## src/rtl/pipe_stage_chain.sv

```systemverilog
// Elastic chain of DEPTH valid/ready register stages with bubble collapsing,
// per-stage flush that refills killed slots with NOP_VAL, and occupancy/kill counters.
module pipe_stage_chain #(
  parameter int WIDTH = 32,
  parameter int DEPTH = 4,
  parameter logic [WIDTH-1:0] NOP_VAL = '0
) (
  input  logic             clk,
  input  logic             rst,
  input  logic             in_valid,
  output logic             in_ready,
  input  logic [WIDTH-1:0] in_data,
  output logic             out_valid,
  input  logic             out_ready,
  output logic [WIDTH-1:0] out_data,
  input  logic             flush,
  input  logic [DEPTH-1:0] flush_mask,
  output logic [3:0]       occ,
  output logic [7:0]       kill_cnt
);

  logic [DEPTH-1:0] vld;
  logic [DEPTH-1:0] vld_nxt;
  logic [DEPTH-1:0] ev;
  logic [DEPTH-1:0] rdy;
  logic [DEPTH-1:0] kill;
  logic [DEPTH-1:0] src_vld;
  logic [WIDTH-1:0] dat     [DEPTH];
  logic [WIDTH-1:0] dat_nxt [DEPTH];
  logic [WIDTH-1:0] src_dat [DEPTH];

  function automatic logic [3:0] count_ones(input logic [DEPTH-1:0] b);
    logic [3:0] c;
    c = '0;
    for (int i = 0; i < DEPTH; i++) c = c + {3'b000, b[i]};
    return c;
  endfunction

  function automatic logic [7:0] sat_add(input logic [7:0] a, input logic [3:0] n);
    logic [8:0] s;
    s = {1'b0, a} + {5'b00000, n};
    return s[8] ? 8'hFF : s[7:0];
  endfunction

  // The last stage is never masked out of ev: a flush there cannot pre-empt a
  // consumer handshake, it only kills the item when out_ready is low.
  for (genvar g = 0; g < DEPTH; g++) begin : g_stage
    if (g == DEPTH - 1) begin : g_last
      assign ev[g]   = vld[g];
      assign kill[g] = vld[g] & flush & flush_mask[g] & ~out_ready;
    end else begin : g_mid
      assign ev[g]   = vld[g] & ~(flush & flush_mask[g]);
      assign kill[g] = vld[g] & flush & flush_mask[g];
    end
    if (g == 0) begin : g_src_in
      assign src_vld[g] = in_valid;
      assign src_dat[g] = in_data;
    end else begin : g_src_up
      assign src_vld[g] = ev[g-1];
      assign src_dat[g] = dat[g-1];
    end
  end

  always_comb begin
    logic r;
    r   = out_ready;
    rdy = '0;
    for (int i = DEPTH - 1; i >= 0; i--) begin
      r      = ~ev[i] | r;
      rdy[i] = r;
    end
  end

  always_comb begin
    vld_nxt = vld;
    for (int i = 0; i < DEPTH; i++) begin
      dat_nxt[i] = dat[i];
      if (rdy[i]) begin
        vld_nxt[i] = src_vld[i];
        dat_nxt[i] = src_vld[i] ? src_dat[i] : NOP_VAL;
      end else if (kill[i]) begin
        vld_nxt[i] = 1'b0;
        dat_nxt[i] = NOP_VAL;
      end
    end
  end

  // Stage registers and statistics
  always_ff @(posedge clk) begin
    if (!rst) begin
      vld      <= '0;
      occ      <= '0;
      kill_cnt <= '0;
      for (int i = 0; i < DEPTH; i++) dat[i] <= NOP_VAL;
    end else begin
      vld      <= vld_nxt;
      occ      <= count_ones(vld_nxt);
      kill_cnt <= sat_add(kill_cnt, count_ones(kill));
      for (int i = 0; i < DEPTH; i++) dat[i] <= dat_nxt[i];
    end
  end

  assign in_ready  = rdy[0];
  assign out_valid = vld[DEPTH-1];
  assign out_data  = dat[DEPTH-1];

endmodule
```

## config.mk

```make
export PLATFORM = asap7
export DESIGN_NAME = pipe_stage_chain
export DESIGN_NICKNAME = d
export VERILOG_FILES = /design/src/rtl/pipe_stage_chain.sv
export SDC_FILE = /design/constraint.sdc
export NUM_CORES = 1
export LEC_CHECK = 0
export ABC_AREA = 1
export BUFFER_PORTS_ARGS = -buffer_cell BUFx3_ASAP7_75t_R
export CAP_MARGIN = 5
export CELL_PAD_IN_SITES_DETAIL_PLACEMENT = 0
export CELL_PAD_IN_SITES_GLOBAL_PLACEMENT = 1
export CORE_ASPECT_RATIO = 0.6
export CORE_MARGIN = 2
export CORE_UTILIZATION = 42
export CORNER = TC
export CTS_CLUSTER_DIAMETER = 8
export DETAILED_ROUTE_END_ITERATION = 16
export HOLD_SLACK_MARGIN = 8.0
export PLACE_DENSITY_LB_ADDON = 0.2
export SLEW_MARGIN = 30
export SYNTH_ARGS = -nofsm -noshare
export SYNTH_HDL_FRONTEND = slang
export SYNTH_SLANG_ARGS = --single-unit
```

## constraint.sdc

```tcl
# times in ps, capacitances in fF
create_clock -name clk -period 325 [get_ports clk]
set_input_delay 32.5 -clock clk [delete_from_list [all_inputs] [get_ports clk]]
set_output_delay 32.5 -clock clk [all_outputs]
set_load 5 [all_outputs]
```

==> impl_metrics.toml, run 1 <==
[global_routing]
grt_pass1_vias = 5551
grt_max_degree = 86
grt_pass1_wl_um = 2880
grtUsageTotal_pct = 6.29
grt-ovfl-total = 0

[die]
core_area_um2 = 209
die-area_um2 = 353
fp.dieH_um = 15.4
initial_utilization_pct = 43.4
dieWidth_um = 23.0
io-pin-count = 87
std_cell_rows = 41

[clocking]
clockBufferDepth = 2
clock-sinks = 143
cts_tree = "done"
htree_num_levels = 4
numCtsBuffers = 17
path_clk_slew_ps = 15
clock_latency_ps = 84
clock-root-buffer = "BUFx4"

[placement]
io_buffers = 85
gp_congestion = 0.525
dp.cells = 833
dp_hpwl_um = 1280

[detailed_routing]
wl_per_cell_um = 1.85
ant_nets = 0
drt-total-wl_um = 1790
vias = 6200
viasPerCell = 6.42
remaining_drc_errors = 0
first_iter_violations = 126
drtPass1Iterations = 4

[power]
p_leak_uw = 0.110
ir_drop_uv = 4820
p_per_area_nw_per_um2 = 11300
power_uw = 1280

[setup_path]
critPathArrivalTime_ps = 415
critPathCaptureType = "register"
crit_type = "reg -> reg"
worst-endpoint-required_ps = 403
crit_path_max_fanout = 3
cp-start-kind = "register"

[synth]
synthesis.area_um2 = 90.5
avgSynthCellArea_um2 = 0.130
syn_inst = 695
synth_cell_types = 23
ys_seq_elements = 143
yosysSeqAreaShare_pct = 46.1
synth_area_leader_cell = "DFFHQNx1"
yosysWarnings = 1
syn_nets = 740
netlist.area_leader.share_pct = 46.1
yosys-top-cells-area = "DFFHQNx1 (46%), AOI21x1 (9.9%), NAND2x1 (8.3%)"

[sta]
slew_headroom_pct = 45.8
fin_skew_ps = 5.33
period_minus_slack_ps = 337
fmax_ghz = 2.97
drv_slew = 0
setup_viol = 8
rsz0062_at_grt = "true"
hold_viol = 0
timing.final.ws_setup_ps = -12.0
post-route-period-util_pct = 104
worst_pin_slew_ps = 174

[min_path]
hold_path_class = "in -> reg"

[layout]
drive_gt1_share_pct = 36.5
num-nets-final = 915
fillCellCount = 1057
diodes = 0
layout.cells.non_filler = 965
syn_to_final_growth_pct = 25.1
multiInputGateArea_um2 = 39.8
regArea_um2 = 41.7

[outcome]
violations = "negative setup slack"
status = "finished with violations"

[run]
drv_cap = 0
## layout by cell type, fill, tap and decap left out, types with 2 or more instances in the layout
cell type    n
AOI21x1     77
AO22x1      32
INVx3        2
XOR2x2       2
BUFx24       5
OAI21x1     37
BUFx6f       4
BUFx3      103
AO21x1      16
INVx1      119
OA21x2       3
OR3x1       40
OA211x2     32
DFFHQNx1   143
AND2x2      39
FAx1         4
BUFx2       98
NAND2x2      3
NOR2x1       3
INVx5        2
AND3x1       3
BUFx10      21
INVx2        3
NAND2x1     84
## cells in the mapped netlist, drive strengths merged
| master | n |
|---|---|
| OR3 | 41 |
| AOI21 | 77 |
| DFFHQN | 143 |
| INV | 123 |
| BUF | 49 |
| FA | 4 |
| OA21 | 3 |
| NOR2 | 4 |
| AND2 | 39 |
| XOR2 | 2 |
| AO22 | 32 |
| TIELO | 1 |
| OAI21 | 37 |
| NAND2 | 87 |
| NOR3 | 1 |
| OR4 | 1 |
| AO21 | 16 |
| OA211 | 32 |
| AND3 | 3 |
## cell families (layout without fill, tap and decap cells)
kind of cell,after synthesis,count (layout),synth area share [%]
flip-flops,143,143,46.1
other,1,1,0.0483
adder cells (fa/ha/maj),4,4,0.902
AO/OA/AOI/OAI,197,197,25.3
buffers and inverters,172,360,10.0
AND/OR/NAND/NOR,176,176,17.2
XOR/XNOR,2,2,0.354
## layout make-up
class,instances,area share (%)
flip-flops and latches,143,36.8
multi-input cells,379,35.2
repair buffers,205,14.8
clock buffers,28,5.91
inverters,123,4.82
well taps,82,2.11
clock inverters,4,0.348
tie cells,1,0.0386
## worst max-delay path, stage by stage, from the launching register on
cell and delay, ps:
DFFHQNx1 53, OR3x1 38, FAx1 57, FAx1 48, FAx1 39, NAND2x1 31
OA21x2 29, NOR2x1 9, AND2x2 26
## report_power, final
group	total [uW]	switching, uW	internal [uW]
clock	661	216	445
combinational	83.0	43.3	39.7
sequential	534	3.70	530
total	1280	263	1010
## repair_timing
action                                 in CTS  in global routing
setup endpoints to repair                   8                 11
hold buffers                               98                  0
resized for setup                           2                  0
setup buffers                               1                  2
pin swaps                                   6                  2
endpoints found under the hold margin      34                  0
## per-layer routing
layer  wire length, um  part of all wire [%]  GRT usage (%)
M2                 941                    53           17.6
M3                 657                    37           9.22
M4                 123                   6.9           2.05
M5                  68                   3.8           2.14
M6                   0                     0              0
M7                   0                     0              0
## registers in the layout, indices dropped and copies added, names as in the netlist
signal	count
vld	4
kill_cnt	8
occ	3
dat	128
## final timing paths
path / startpoint / endpoint / slack, ps / depth (start not counted)
setup / recovery: vld[2] / kill_cnt[6] / -12 / 8
hold / removal: rst / dat[1][27] / 14 / 3
setup reg to reg: vld[2] / kill_cnt[6] / -12 / 8
hold reg to reg: kill_cnt[7] / kill_cnt[7] / 54 / 1
## metrics by stage
stage	hold slack [ps]	util [%]	cell area (um2)	setup TNS (ps)	setup WS, ps
finish	13.5	54.3	113	-32.0	-12.0
global route	14.4	54.3	113	-143	-27.1
CTS	11.3	54.2	113	-32.8	-12.6
detailed placement	55.1	47.3	98.7	-78.2	-19.9
global placement	53.4	47.3	98.7	-54.6	-16.7
floorplan	42.0	-	90.6	-50.8	-9.44
Note: power is estimated with default switching activity, not from simulation.
==> run 2, diff against run 1 <==
--- a/config.mk
+++ b/config.mk
@@ -22,3 +22,4 @@
 export SYNTH_ARGS = -nofsm -noshare
 export SYNTH_HDL_FRONTEND = slang
 export SYNTH_SLANG_ARGS = --single-unit
+export TNS_END_PERCENT = 5
==> run 2 against run 1 <==
  * The flow still finishes with violations (negative setup slack)
  * Maximum frequency fell by 2.0%
  * Cell area fell by 1.1%
  * Via count fell by 0.82%
  * Core utilization fell by 0.59 points
  * Critical endpoint unchanged
  * Largest cell class unchanged
  * Largest power group unchanged
==> impl_metrics.toml, run 2 (synthesis results as in run 1) <==
[die]
initial_utilization_pct = 43.4
die-area_um2 = 353
dieWidth_um = 23.0
core_area_um2 = 209
std_cell_rows = 41
io-pin-count = 87
fp.dieH_um = 15.4

[sta]
slew_headroom_pct = 43.4
drv_slew = 0
setup_viol = 8
timing.final.ws_setup_ps = -18.9
fin_skew_ps = 6.44
hold_viol = 0
period_minus_slack_ps = 344
fmax_ghz = 2.91
worst_pin_slew_ps = 181
post-route-period-util_pct = 106
rsz0062_at_grt = "true"

[layout]
final_common_cell = "DFFHQNx1"
multiInputGateArea_um2 = 39.8
largest_reg_flops = 128
utilization_pct = 53.7
fillCellCount = 1103
mostFrequentLayoutCells = "DFFHQNx1 (143), INVx1 (119), BUFx2 (102)"
regArea_um2 = 41.7
largest_register = "dat"
top_regs = "dat x128, kill_cnt x8, vld x4"
drive_gt1_share_pct = 36.3
diodes = 0
syn_to_final_growth_pct = 23.7
num-nets-final = 914
post-route-cell-area_um2 = 112

[global_routing]
m4_usage_pct = 2.41
grt_max_degree = 86
grtUsageTotal_pct = 6.21
grt-ovfl-total = 0
top_usage_layer = "M2"
grt_pass1_wl_um = 2820
gr-usage-m2_pct = 17.5
m3_usage_pct = 8.88
grt_pass1_vias = 5432

[min_path]
hold_end = "dat[0][31]"
hold_depth = 6
hold_path_class = "in -> reg"
hold_start = "in_data[31]"

[setup_path]
rrSetupSlack_ps = -19
worst-endpoint-required_ps = 404
crit_path_cell_trace = "OR3x1, FAx1, FAx1, FAx1, NAND2x1, OA21x2, NOR2x1, AND2x2"
crit_type = "reg -> reg"
critPathArrivalTime_ps = 423
r2r-start = "vld[2]"
cpMaxStageDelayCell = "FAx1"
cpPeakStageDelay_ps = 59
critPathCaptureType = "register"
rr_worst_depth = 8
cp-start-kind = "register"
crit_path_max_fanout = 3
r2r_end = "kill_cnt[6]"
cp_common_cell = "FAx1"

[placement]
placed_area_um2 = 98.8
io_buffers = 85
dp_hpwl_um = 1310
gp_congestion = 0.530

[power]
p_per_area_nw_per_um2 = 10500
p_leak_uw = 0.108
ir_drop_uv = 5480

[detailed_routing]
viasPerCell = 6.38
drt-total-wl_um = 1780
first_iter_violations = 175
vias = 6149
remaining_drc_errors = 0
ant_nets = 0
wl_per_cell_um = 1.85
drtPass1Iterations = 3

[clocking]
htree_num_levels = 4
postCtsSetupBuffers = 0
cts_tree = "done"
path_clk_slew_ps = 16
numCtsBuffers = 17
clock_latency_ps = 85
clock-root-buffer = "BUFx4"
clockBufferDepth = 2
clock-sinks = 143

[run]
drv_cap = 0

[outcome]
violations = "negative setup slack"
status = "finished with violations"
## run 2: cell types whose count changed in the layout (fill, tap and decap cells not counted), sizes merged
cell / previous run / this run
INV: 127 / 128
BUF: 233 / 231
## run 2: cell type report
class                   count  area share, %
clock buffers              27           4.91
clock inverters             5          0.352
inverters                 123           4.87
multi-input cells         379           35.5
flip-flops and latches    143           37.2
well taps                  82           2.14
tie cells                   1         0.0391
repair buffers            204           14.9
## run 2: worst max-delay path: cells and delay by family (launching register included)
family / cells / cell delay [ps]
DFF: 1 / 57
adders and majority gates: 3 / 147
and+or+nand+nor: 4 / 107
AOI/OAI and AO/OA: 1 / 28
## run 2: per-layer routing
metal | wire, um | share of wire (%)
M4 | 133 | 7.5
M5 | 67 | 3.8
M2 | 932 | 52
M6 | 0 | 0
M3 | 649 | 36
M7 | 0 | 0
## run 2: where the power goes
part | internal [uW] | switching [uW]
logic | 39.8 | 43.2
registers | 531 | 3.85
clock network | 356 | 205
total | 926 | 252
## run 2: worst max-delay path by stage
stage	start	endpoint	slack (ps)	cells after the start
global placement	flush	kill_cnt[4]	-13	11
finish	vld[2]	kill_cnt[6]	-19	8
floorplan	vld[2]	kill_cnt[0]	-10	7
global route	vld[2]	kill_cnt[6]	-37	8
detailed placement	flush	kill_cnt[4]	-24	11
CTS	vld[2]	kill_cnt[6]	-28	8
## run 2: timing repair
item                       CTS  global route
resized for setup            2             1
hold buffers                98             0
pin swaps                    3             1
setup endpoints to repair    8            18
hold endpoints to repair    34             0
## run 2: through the flow
| stage | hold slack (ps) | total power, uW | setup WS, ps | std cells | setup TNS (ps) |
|---|---|---|---|---|---|
| 2_1_floorplan | 42.0 | 595 | -10.3 | 695 | -67.2 |
| 3_3_place_gp | 53.4 | 614 | -13.2 | 834 | -59.8 |
| 3_5_place_dp | 54.3 | 614 | -23.7 | 834 | -145 |
| 4_1_cts | 15.6 | 1180 | -27.6 | 964 | -153 |
| 5_1_grt | 15.0 | 1200 | -37.3 | 964 | -232 |
| 6_report | 18.7 | 1180 | -18.9 | 964 | -104 |
